==> src/rtl/lfsr_encryptor.sv <==
// Streaming LFSR encrypter: builds a fixed 64-byte frame of preamble, message and post-pad,
// each byte (char - 0x20) XOR the 7-bit LFSR state, with even parity in bit 7.
module lfsr_encryptor #(
  parameter int unsigned FRAME_LEN = 64,
  parameter int unsigned MSG_MAX   = 52,
  parameter int unsigned PRE_MIN   = 10
) (
  input  logic       Clk,
  input  logic       Reset,
  input  logic       Start,
  input  logic [3:0] pre_length,
  input  logic [6:0] lfsr_taps,
  input  logic [6:0] lfsr_init,
  input  logic       in_valid,
  input  logic [7:0] in_data,
  input  logic       in_last,
  output logic       in_ready,
  output logic       out_valid,
  output logic [7:0] out_data,
  output logic [5:0] out_index,
  input  logic       out_ready,
  output logic       Ack
);

  localparam logic [5:0] LAST_IDX  = 6'(FRAME_LEN - 1);
  localparam logic [5:0] MSG_MAX_L = 6'(MSG_MAX);
  localparam logic [3:0] PRE_MIN_L = 4'(PRE_MIN);

  typedef enum logic [2:0] {
    IDLE,
    PRE,
    MSG,
    POST,
    DONE
  } state_t;

  state_t     state_q, state_d;
  logic [6:0] taps_q;
  logic [6:0] lfsr_q;
  logic [3:0] pre_q;
  logic [5:0] idx_q;
  logic       full_q;
  logic [5:0] msg_cnt_q;

  logic       slot_free;
  logic       load;
  logic       launch;
  logic [6:0] plain;
  logic [6:0] cipher;
  logic [5:0] pre_last;

  assign slot_free = !out_valid || out_ready;
  assign launch    = (state_q == IDLE || state_q == DONE) && Start;
  assign pre_last  = 6'(pre_q) - 6'd1;
  assign cipher    = plain ^ lfsr_q;
  assign Ack       = (state_q == DONE);

  always_comb begin
    state_d  = state_q;
    load     = 1'b0;
    plain    = '0;
    in_ready = 1'b0;
    case (state_q)
      IDLE: if (Start) state_d = PRE;
      PRE: begin
        if (slot_free && !full_q) begin
          load = 1'b1;
          if (idx_q == pre_last) state_d = MSG;
        end
      end
      MSG: begin
        if (slot_free && !full_q && msg_cnt_q < MSG_MAX_L) begin
          in_ready = 1'b1;
          if (in_valid) begin
            load  = 1'b1;
            plain = 7'(in_data - 8'h20);
            if (in_last || msg_cnt_q == MSG_MAX_L - 6'd1) state_d = POST;
          end
        end
      end
      POST: if (slot_free && !full_q) load = 1'b1;
      DONE: if (Start) state_d = PRE;
      default: state_d = IDLE;
    endcase
    // Byte 63 already loaded: the frame closes when it leaves the output register,
    // whichever phase we are in (a long message can fill the frame from MSG).
    if ((state_q == PRE || state_q == MSG || state_q == POST) && full_q && out_valid && out_ready)
      state_d = DONE;
  end

  always_ff @(posedge Clk) begin
    if (Reset) begin
      state_q   <= IDLE;
      taps_q    <= '0;
      lfsr_q    <= '0;
      pre_q     <= '0;
      idx_q     <= '0;
      full_q    <= 1'b0;
      msg_cnt_q <= '0;
      out_valid <= 1'b0;
      out_data  <= '0;
      out_index <= '0;
    end else begin
      state_q <= state_d;
      if (launch) begin
        taps_q    <= lfsr_taps;
        lfsr_q    <= (lfsr_init == '0) ? 7'h01 : lfsr_init;
        pre_q     <= (pre_length < PRE_MIN_L) ? PRE_MIN_L : pre_length;
        idx_q     <= '0;
        full_q    <= 1'b0;
        msg_cnt_q <= '0;
      end else if (load) begin
        lfsr_q <= {lfsr_q[5:0], ^(lfsr_q & taps_q)};
        idx_q  <= idx_q + 6'd1;
        full_q <= (idx_q == LAST_IDX);
        if (state_q == MSG) msg_cnt_q <= msg_cnt_q + 6'd1;
      end

      if (load) begin
        out_valid <= 1'b1;
        out_data  <= {^cipher, cipher};
        out_index <= idx_q;
      end else if (out_ready) begin
        out_valid <= 1'b0;
      end
    end
  end

endmodule

==> config.mk <==
export PLATFORM = ihp-sg13g2
export DESIGN_NAME = lfsr_encryptor
export DESIGN_NICKNAME = d
export VERILOG_FILES = /design/src/rtl/lfsr_encryptor.sv
export SDC_FILE = /design/constraint.sdc
export NUM_CORES = 1
export LEC_CHECK = 0
export ABC_AREA = 1
export BUFFER_PORTS_ARGS = -buffer_cell sg13g2_buf_2
export CORE_UTILIZATION = 57
export CTS_CLUSTER_DIAMETER = 100
export DETAILED_ROUTE_END_ITERATION = 12
export GPL_TIMING_DRIVEN = 0
export PLACE_DENSITY = 0.82
export SYNTH_ARGS = -nofsm -noshare
export SYNTH_HDL_FRONTEND = slang
export SYNTH_SLANG_ARGS = --single-unit
==> constraint.sdc <==
create_clock -name Clk -period 1.84 [get_ports Clk]
set_input_delay 0.184 -clock Clk [delete_from_list [all_inputs] [get_ports Clk]]
set_output_delay 0.184 -clock Clk [all_outputs]
set_load 0.02 [all_outputs]
=== Word level (Yosys, flattened, before mapping) ===
Index checks and enable logic that the tools add are counted.
Widths: inputs -> output; s select.

* Output and inout bits: 17
* Register bits after elaboration: 49
* Input bits: 32

* Reduce and logical (&&, ||, !) cells: 26
* Bitwise gates (word level): 3
* Equality and inequality tests: 20
* Magnitude comparators: 2
* Add/subtract/negate cells: 4
* Multiplexer cells: 23

{| class="wikitable"
|+ Operator list
! cell !! number
|-
| $mux 7 || 6
|-
| $mux 3 || 7
|-
| $ne 3x2->1 const B || 5
|-
| $reduce_and 7->1 || 2
|-
| $reduce_xor 7->1 || 2
|-
| $add 6x1->6 const B || 2
|-
| $eq 6x6->1 const B || 2
|-
| $pmux 3 s4 || 1
|-
| $ne 2x2->1 const B || 5
|-
| $reduce_or 2->1 || 4
|-
| $and 7x7->7 || 1
|-
| $logic_not 7->1 || 1
|-
| $mux 1 || 7
|-
| $sub 7x6->7 const B || 1
|-
| $xor 7x7->7 || 1
|-
| $eq 3x2->1 const B || 2
|-
| $eq 6x6->1 || 1
|-
| $logic_and 1x1->1 || 6
|-
| $lt 6x6->1 const B || 1
|-
| $logic_or 1x1->1 || 5
|-
| $sub 4x1->5 const B || 1
|-
| $lt 4x4->1 const B || 1
|-
| $mux 4 || 1
|-
| $ne 2x1->1 const B || 2
|-
| 9 further kinds || 11
|}

=== Longest topological paths before layout ===
Gate-level depths: netlist of the first run.

* Depth after elaboration: 8
* Depth in mapped cells: 15
* Mapped depth without buffers: 15

=== Least setup slack after synthesis of the first run ===
Ideal clock, no wire load.

* Kind: reg-to-reg
* From: register out_valid
* To: register idx_q[5]
* Required time: 1715 ps
* Library setup time: 125 ps
* Slack: 439 ps
* Data arrival time: 1276 ps
* Stages on the path, launching flop included: 14
* Clock period less this slack: 1401 ps
* Cell sequence: dfrbpq_1 nand2_1 nand2_2 nor3_2 nand2_2 nand2_2 inv_4 nor2_2 nand2_2 nor2_2 nand2_2 nor2_2 xnor2_1 nor2b_1

* Cells in the longest elaborated chain, start to end: 6
* Elaborated cells between the ends (all ways): 7
* Classes of those cells: mux: 3; reduce/logical: 4

{| class="wikitable"
|+ Ends and longest elaborated chain
! element !! RTL line !! source
|-
| start: declaration || 18 || <nowiki>output logic out_valid,</nowiki>
|-
| start signal: assignment || 100 || <nowiki>out_valid <= 1'b0;</nowiki>
|-
| start signal: assignment || 120 || <nowiki>out_valid <= 1'b1;</nowiki>
|-
| start signal: assignment || 124 || <nowiki>out_valid <= 1'b0;</nowiki>
|-
| $logic_not 1->1 * || 52 || <nowiki>assign slot_free = !out_valid || out_ready;</nowiki>
|-
| $logic_or 1x1->1 * || 52 ||
|-
| $logic_and 1x1->1 * || 66, 72, 81 ||
|-
| $logic_and 1x1->1 || 72 || <nowiki>if (slot_free && !full_q && msg_cnt_q < MSG_MAX_L) begin</nowiki>
|-
| $mux 1 || 72 ||
|-
| $pmux 1 s2 * || 63 || <nowiki>case (state_q)</nowiki>
|-
| end signal: assignment || 114 || <nowiki>idx_q <= idx_q + 6'd1;</nowiki>
|-
| end: declaration || 41 || <nowiki>logic [5:0] idx_q;</nowiki>
|}

Every way passes the cells marked *; elsewhere a longest branch is shown, timed or not.
A chain may end at the register's enable or synchronous reset.

=== Worst setup path in the final report of the first run ===
* From: register state_q[1]
* To: register out_data[7]

* Cells in the longest elaborated chain, start to end: 4
* Elaborated cells between the ends (all ways): 8
* Classes of those cells: eq/ne: 3; mux: 2; bitwise: 1; reduce/logical: 2

{| class="wikitable"
|+ Ends and longest elaborated chain
! element !! RTL line !! source
|-
| start: declaration || 37 || <nowiki>state_t state_q, state_d;</nowiki>
|-
| start signal: assignment || 104 || <nowiki>state_q <= state_d;</nowiki>
|-
| $eq 3x2->1 || 63 ||
|-
| $mux 7 || 63 ||
|-
| $xor 7x7->7 || 55 || <nowiki>assign cipher = plain ^ lfsr_q;</nowiki>
|-
| $reduce_xor 7->1 || 121 || <nowiki>out_data <= {^cipher, cipher};</nowiki>
|-
| end signal: assignment || 121 ||
|-
| end: declaration || 19 || <nowiki>output logic [7:0] out_data,</nowiki>
|}

Several ways; a longest one is shown, not always the timed one.

==> out/metrics.csv, run 1 <==
metric;value;unit
status;completed;
p_total;3300;µW
numPortBuffers;47;
min_path_type;input port to register;
grt_pass1_vias;2510;
top_layer;Metal4;
fin_skew;0.00618;ns
firstDrtPassIters;4;
fin_crit_sh;0.913;
drt-vias-per-instance;5.35;
wl_metal3;4110;µm
wl_metal4;425;µm
synth.area.top_cells;dfrbpq_1 49%, nand2_1 7.5%, a21oi_1 7.2%, xnor2_1 6.8%, inv_1 4.8%;
power_frac_clock;0.132;
drt_iter0_markers;151;
rows;24;
clkSinkCount;49;
cts_resized;0;
synth_top_area_cell;dfrbpq_1;
swShare;0.293;
p_seq_frac;0.569;
rsz0062_at_grt;false;
finalWirelength;9700;µm
final_cell_mix;51 x nand2_1, 50 x inv_1, 49 x dfrbpq_1, 49 x tiehi, 47 x buf_2;
yosysUniqueCellTypes;24;
drt-metal2-wl;5160;µm
ys_seq_area_frac;0.489;
internal_power;2330;µW
setup_viol;0;
arrival;1.80;ns
synth.top_cell.area_share;0.489;
cts_root_buf;buf_4;
layout_min_cycle_time;1.68;ns
htreeDepth;3;
peakVddDrop;5.07;mV
synth.avg_cell_area;14.5;µm²
die_y;128;µm
power.density;554;mW/mm²
place.gp.congestion;0.529;
wl_per_cell;20.9;µm
switching_power;968;µW
clk_latency;0.24;ns
critPathRequiredTime;1.96;ns
cts_setup_buffers;0;
nFillCells;449;
path_max_fanout;8;
critPathKind;register to register;
final_common_cell;nand2_1;
initial_utilization;0.587;
grt_usage;0.0854;
hold_viol;0;
cts_inserted_buffers;9;
grt-ovfl-total;0;
synthCells;338;
clk_pin_slew_worst_paths;0.05;ns
pwr-share-comb;0.299;
nets;490;
tightest_slew;0.334;ns
multi_input_area;0.00219;mm²
slew_headroom;0.867;
cts.path.max_buffers;2;
drv_fanout;0;
dpl.hpwl;7970;µm
cts_tree;done;
antenna_cells;0;
synth_warnings;1;
cts_hold_buf;0;
critPathCaptureType;register;
antenna_found_initial;0;
synth_area;0.00491;mm²
die_w;128;µm
areaGrowthSynthToFinish;21.3;%
final_antenna_net_count;0;
tap_cells;0;
final_layout_size_suffix_gt1_frac;0.145;
start_kind;register;
grt_pass1_wl;15400;µm
vias;2479;
leakagePower;0.167;µW
io_pins;49;
core_area;0.00836;mm²
slew_viol_final;0;
yosys_register_bits;49;
drv_cap;0;
die_area;0.0163;mm²
max_freq;596;MHz
tns;0;ns
grt_max_degree;9;
seq_area;0.00240;mm²
drc;0;
[critical path, stage by stage, from the launching register on]
cell	delay, ns
dfrbpq_1	0.23
inv_1	0.07
nor3_2	0.12
buf_1	0.13
buf_1	0.19
nand4_1	0.24
xnor2_1	0.18
xnor2_1	0.13
nand2_1	0.06
nand2_1	0.05
nand2_1	0.05
nand2_1	0.04
nor2b_1	0.03
nor2b_1	0.04
[worst paths after layout]
kind / slack (ns) / end / start / depth (start not counted)
max reg2reg: 0.16 / out_data[7]$_SDFFE_PP0P_ / state_q[1]$_SDFFE_PP0P_ / 13
min reg2reg: 0.29 / out_index[2]$_SDFFE_PP0P_ / out_index[2]$_SDFFE_PP0P_ / 2
min: 0.11 / pre_q[3]$_SDFFE_PP0P_ / Reset / 2
max: 0.16 / out_data[7]$_SDFFE_PP0P_ / state_q[1]$_SDFFE_PP0P_ / 13
[cells by family (layout without fill, tap and decap cells)]
logic type,Yosys count,after routing,share of synthesized area
flops,49,49,0.489
xor+xnor,25,25,0.0739
compound gates,70,70,0.132
buf+inv,53,130,0.0632
simple gates,140,140,0.240
other cells,1,49,0.00148
[per-stage QoR]
stage	hold WS (ns)	cells	setup WS (ns)	util	cell area (µm²)
after floorplan	0.237	386	0.439	-	5260
after global placement	0.278	433	0.172	0.680	5690
after detailed placement	0.280	444	0.107	0.690	5770
after CTS	0.103	460	0.0980	0.710	5930
after global routing	0.0929	463	0.0143	0.712	5960
final	0.112	463	0.161	0.712	5960
[per-layer routing]
layer / up-vias / global-route usage
Metal1: 1340 / -
Metal2: 1055 / 0.224
Metal3: 84 / 0.129
Metal4: 0 / 0.000293
Metal5: - / 0
[sequential cells by signal, summed over array words and instances (netlist names)]
register and flops:
out_index 6, full_q 1, out_data 8, lfsr_q 7, pre_q 4, out_valid 1
idx_q 6, state_q 3, taps_q 7, msg_cnt_q 6
[power by group through the flow]
stage               sequential [µW]  clock (µW)  combinational [µW]
global route                   1900         479                1090
finish                         1880         435                 987
detailed placement             1900           0                 971
CTS                            1880         447                 977
global placement               1890           0                 913
floorplan                      1940           0                 589
[synthesized netlist by cell type (all sizes together)]
cell / count
a21o: 1
a21oi: 39
a22oi: 6
and2: 1
and3: 1
buf: 9
dfrbpq: 49
inv: 44
nand2: 56
nand2b: 4
nand3: 9
nand4: 11
nor2: 32
nor2b: 9
nor3: 15
nor4: 2
o21ai: 24
tiehi: 1
xnor2: 23
xor2: 2
[final cells by class]
type / count / area share
tie cells: 49 / 0.0597
multi-input cells: 235 / 0.368
plain buffers: 9 / 0.0110
clock inverters: 7 / 0.00640
clock buffers: 9 / 0.0219
inverters: 44 / 0.0411
flip-flops and latches: 49 / 0.403
repair buffers: 61 / 0.0886
Note: power is estimated with default switching activity, not from simulation.
==> run 2, diff against run 1 <==
Settings changed: BUFFER_PORTS_ARGS -buffer_cell sg13g2_buf_2 to -buffer_cell sg13g2_buf_4, CAP_MARGIN set to 25.
==> run 2 against run 1 <==
Global-route usage shrank 0.11 points. Combinational power grew 7%. Core utilization grew 3.0 points. Clock-buffer cell count is the same. Via count grew 1.1%. Routed wire length shrank 1.4%. Worst setup slack gained 0.0087 ns. Power grew 1.9%. Flip-flop and latch count is the same. Critical path type unchanged.
==> out/metrics.csv, run 2 (synthesis results as in run 1) <==
metric;value;unit
finalWirelength;9560;µm
power.density;541;mW/mm²
cp_cell_sequence;inv_1 -> nor3_2 -> buf_1 -> buf_1 -> nand4_1 -> buf_2 -> xnor2_1 -> xnor2_1 -> xnor2_1 -> nand2_1 -> nor2b_1 -> nor2b_1;
power_frac_clock;0.126;
critPathKind;register to register;
die_w;128;µm
final_common_cell;buf_4;
grt-ovfl-total;0;
cts_tree;done;
switching_power;963;µW
clk_latency;0.23;ns
grt_usage;0.0842;
min_path_type;input port to register;
die_area;0.0163;mm²
drt_iter0_markers;114;
critPathMostFrequentCell;xnor2_1;
critPathCaptureType;register;
wl_per_cell;20.7;µm
layout_min_cycle_time;1.67;ns
place_inst;444;
r2r_cells;12;
fin_crit_sh;0.908;
grt_max_degree;9;
rsz0062_at_grt;false;
cts_resized;0;
cts_root_buf;buf_4;
tns;0;ns
p_seq_frac;0.559;
core_area;0.00836;mm²
slew_viol_final;0;
tightest_slew;0.345;ns
clk_pin_slew_worst_paths;0.05;ns
clkSinkCount;49;
internal_power;2400;µW
tap_cells;0;
rr_startpoint;state_q[1]$_SDFFE_PP0P_;
peakVddDrop;3.87;mV
swShare;0.287;
drc;0;
pwr-share-comb;0.314;
arrival;1.78;ns
firstDrtPassIters;4;
vias;2506;
final_cell_mix;56 x buf_4, 51 x nand2_1, 50 x inv_1, 49 x dfrbpq_1, 49 x tiehi;
setup.worst_path.end;out_data[7]$_SDFFE_PP0P_;
reg2reg_slack;0.17;ns
path_max_fanout;8;
cts.path.max_buffers;2;
numPortBuffers;47;
antenna_cells;0;
start_kind;register;
drt-vias-per-instance;5.42;
largest_reg_flops;8;
max_freq;599;MHz
htreeDepth;3;
final_antenna_net_count;0;
reg_top3;out_data x8, lfsr_q x7, taps_q x7;
slew_headroom;0.863;
dpl.hpwl;7850;µm
fin_skew;0.00457;ns
critPathRequiredTime;1.95;ns
cp.depth;12;
nets;489;
initial_utilization;0.587;
drv_fanout;0;
path_buf_inv;4;
hold_viol;0;
final_layout_size_suffix_gt1_frac;0.147;
setup_viol;0;
path_delay_family;buffers and inverters;
die_y;128;µm
largest_register;out_data;
leakagePower;0.170;µW
io_pins;49;
grt_pass1_wl;15200;µm
status;completed;
reg2reg_to;out_data[7]$_SDFFE_PP0P_;
instances_no_fill;462;
drv_cap;0;
grt_pass1_vias;2446;
cts_inserted_buffers;9;
crit_start;state_q[1]$_SDFFE_PP0P_;
place.gp.congestion;0.527;
antenna_found_initial;0;
max_stage_delay;0.23;ns
areaGrowthSynthToFinish;26.4;%
rows;24;
slowest_stage;dfrbpq_1;
[run 2: cell count changes in the layout (fill, tap and decap cells not counted)]
cell	previous run	this run
buf_1	23	21
buf_2	47	1
buf_4	9	56
[run 2: area by class of cell]
class / instances / area, µm²
inverter: 44 / 245
tie: 49 / 356
sequential: 49 / 2400
multi-input combinational: 235 / 2190
clock buffer: 9 / 131
buffer: 9 / 65.3
timing repair buffer: 60 / 778
clock inverter: 7 / 38.1
fill: 385 / 2150
[run 2: worst register-to-register path: stages, from the launching register on]
cell and delay, ns:
dfrbpq_1 0.23, inv_1 0.07, nor3_2 0.13, buf_1 0.13, buf_1 0.18, nand4_1 0.15
buf_2 0.12, xnor2_1 0.10, xnor2_1 0.12, xnor2_1 0.11, nand2_1 0.08, nor2b_1 0.08
nor2b_1 0.04
[run 2: how the worst min path moves through the flow]
stage / from / to / depth (start not counted)
3_5_place_dp: out_index[2]$_SDFFE_PP0P_ / out_index[2]$_SDFFE_PP0P_ / 2
2_1_floorplan: Reset / pre_q[3]$_SDFFE_PP0P_ / 1
5_1_grt: Reset / pre_q[3]$_SDFFE_PP0P_ / 2
4_1_cts: Reset / pre_q[3]$_SDFFE_PP0P_ / 2
6_report: Reset / pre_q[3]$_SDFFE_PP0P_ / 2
3_3_place_gp: out_index[2]$_SDFFE_PP0P_ / out_index[2]$_SDFFE_PP0P_ / 2
[run 2: power groups by stage]
stage                     registers [µW]  logic (µW)  clock network [µW]
after floorplan                     1940         589                   0
after global placement              1890         981                   0
after detailed placement            1900        1040                   0
after CTS                           1880        1050                 439
after global routing                1900        1160                 479
final                               1880        1060                 425
[run 2: per-layer routing]
layer | track usage | wire, µm | share of wire
Metal5 | 0 | 0 | 0
Metal2 | 0.214 | 4960 | 0.52
Metal3 | 0.133 | 4260 | 0.44
Metal4 | 0 | 351 | 0.037
[run 2: what timing repair did]
| item | 4_1_cts | 5_1_grt |
|---|---|---|
| setup endpoints to repair | 0 | 1 |
| hold buffers | 0 | 0 |
| hold endpoints to repair | 0 | 0 |
| setup buffers | 0 | 2 |
[run 2: stage by stage]
stage / util / setup slack [ns] / power (µW) / instance area (µm²) / hold WS (ns)
6_report: 0.742 / 0.170 / 3360 / 6210 / 0.105
2_1_floorplan: - / 0.439 / 2530 / 5260 / 0.237
3_5_place_dp: 0.720 / 0.120 / 2940 / 6020 / 0.287
5_1_grt: 0.742 / 0.0213 / 3540 / 6210 / 0.0889
4_1_cts: 0.740 / 0.0829 / 3370 / 6190 / 0.0968
3_3_place_gp: 0.711 / 0.153 / 2880 / 5940 / 0.283
==> run 3, diff against run 2 <==
Settings changed: ABC_CLOCK_PERIOD_IN_PS set to 1840, BUFFER_PORTS_ARGS -buffer_cell sg13g2_buf_4 to not set, CORE_UTILIZATION 57 to 60, DONT_BUFFER_PORTS set to 1, PLACE_DENSITY 0.82 to 0.79.
==> run 3 against run 2 <==
Final cell count fell by 10%. Via count fell by 5.7%. Sequential power rose by 5%. Flip-flop and latch count did not move. Highest routed layer unchanged. Clock-buffer cell count did not move. Sequential share of layout area rose by 4.6 points. Combinational power fell by 25%. Power fell by 5.1%. Hold slack got worse by 0.055 ns. Critical path type unchanged. Maximum frequency rose by 0.33%.
==> out/metrics.csv, run 3 (synthesis results as in run 1) <==
metric;value;unit
clkSinkCount;49;
instances_no_fill;416;
place_inst;397;
p_total;3190;µW
tap_cells;0;
reg_top3;out_data x8, lfsr_q x7, taps_q x7;
arrival;1.78;ns
cts_tree;done;
die_y;125;µm
power.density;575;mW/mm²
holdWs;0.0498;ns
critPathCaptureType;register;
critPathMostFrequentCell;xnor2_1;
path_delay_family;buffers and inverters;
drv_cap;0;
cts_root_buf;buf_4;
clk_latency;0.23;ns
dpl.hpwl;7510;µm
hold_viol;0;
tns;0;ns
tightest_slew;0.331;ns
critPathKind;register to register;
fin_skew;0.00447;ns
antenna_found_initial;0;
layout_min_cycle_time;1.66;ns
path_buf_inv;4;
grt_usage;0.0860;
final_cell_mix;51 x nand2_1, 50 x inv_1, 49 x dfrbpq_1, 49 x tiehi, 39 x a21oi_1;
core_area;0.00780;mm²
max_stage_delay;0.22;ns
slew_headroom;0.868;
status;completed;
min_path_type;input port to register;
grt-ovfl-total;0;
setup_viol;0;
finalWirelength;9300;µm
wl_metal3;4030;µm
path_max_fanout;8;
slowest_stage;dfrbpq_1;
cts_inserted_buffers;9;
design_area;0.00555;mm²
grt_max_degree;9;
largest_register;out_data;
die_area;0.0157;mm²
wl_per_cell;22.3;µm
die_w;125;µm
rows;23;
wl_metal4;596;µm
place_area;0.00534;mm²
grt_pass1_wl;15000;µm
fin_crit_sh;0.905;
drc;0;
start_kind;register;
htreeDepth;3;
final_layout_size_suffix_gt1_frac;0.0577;
nets;443;
slew_viol_final;0;
critPathRequiredTime;1.95;ns
grt_pass1_vias;2320;
final_antenna_net_count;0;
cp_cell_sequence;inv_1 -> nor3_2 -> buf_1 -> buf_2 -> nand4_1 -> buf_2 -> xnor2_1 -> xnor2_1 -> xnor2_1 -> nand2_1 -> nor2b_1 -> nor2b_1;
peakVddDrop;8.75;mV
drt-metal2-wl;4670;µm
cts.path.max_buffers;2;
antenna_cells;0;
top_layer;Metal4;
areaGrowthSynthToFinish;13.0;%
final_common_cell;nand2_1;
drt-vias-per-instance;5.68;
rsz0062_at_grt;false;
largest_reg_flops;8;
io_pins;49;
firstDrtPassIters;4;
drt_iter0_markers;136;
max_freq;601;MHz
leakagePower;0.157;µW
vias;2362;
clk_pin_slew_worst_paths;0.05;ns
place.gp.congestion;0.524;
drv_fanout;0;
numPortBuffers;0;
initial_utilization;0.629;
[run 3: worst paths after layout]
path                            cells past startpoint                 startpoint                   endpoint  slack, ns
worst max register to register                     12    state_q[1]$_SDFFE_PP0P_   out_data[7]$_SDFFE_PP0P_       0.18
worst min-delay path                                2               lfsr_taps[3]     taps_q[3]$_SDFFE_PP0P_       0.05
worst max-delay path                               12    state_q[1]$_SDFFE_PP0P_   out_data[7]$_SDFFE_PP0P_       0.18
worst min register to register                      2  msg_cnt_q[5]$_SDFFE_PP0P_  msg_cnt_q[5]$_SDFFE_PP0P_       0.30
[run 3: report_power, final]
part	internal [µW]	switching, µW
logic	291	502
registers	1770	198
clock network	192	238
[run 3: what timing repair did]
item / in CTS / in global routing
endpoints found under the hold margin: 1 / 0
setup buffers: 0 / 2
gates resized for setup: 0 / 3
endpoints found under the setup margin: 0 / 9
hold buffers: 1 / 0
[run 3: layer usage]
metal	global-route usage	vias up
Metal5	0	-
Metal2	0.221	1025
Metal1	-	1251
Metal4	0.00515	0
Metal3	0.130	86
[run 3: cell type report]
type	count	area (µm²)
tie cells	49	356
clock buffers	9	131
clock inverters	7	38.1
multi-input cells	235	2200
fillers	406	2260
flip-flops and latches	49	2400
inverters	44	245
repair buffers	14	116
plain buffers	9	65.3
[run 3: worst register-to-register path, stage by stage (launching register included)]
cell      delay, ns
dfrbpq_1       0.22
inv_1          0.07
nor3_2         0.19
buf_1          0.16
buf_2          0.15
nand4_1        0.12
buf_2          0.11
xnor2_1        0.10
xnor2_1        0.13
xnor2_1        0.12
nand2_1        0.06
nor2b_1        0.08
nor2b_1        0.04
[run 3: per-stage QoR]
step / util / setup slack (ns)
3_3_place_gp: 0.674 / 0.167
3_5_place_dp: 0.684 / 0.0899
6_report: 0.711 / 0.175
5_1_grt: 0.711 / 0.0133
4_1_cts: 0.708 / 0.0617
2_1_floorplan: - / 0.439
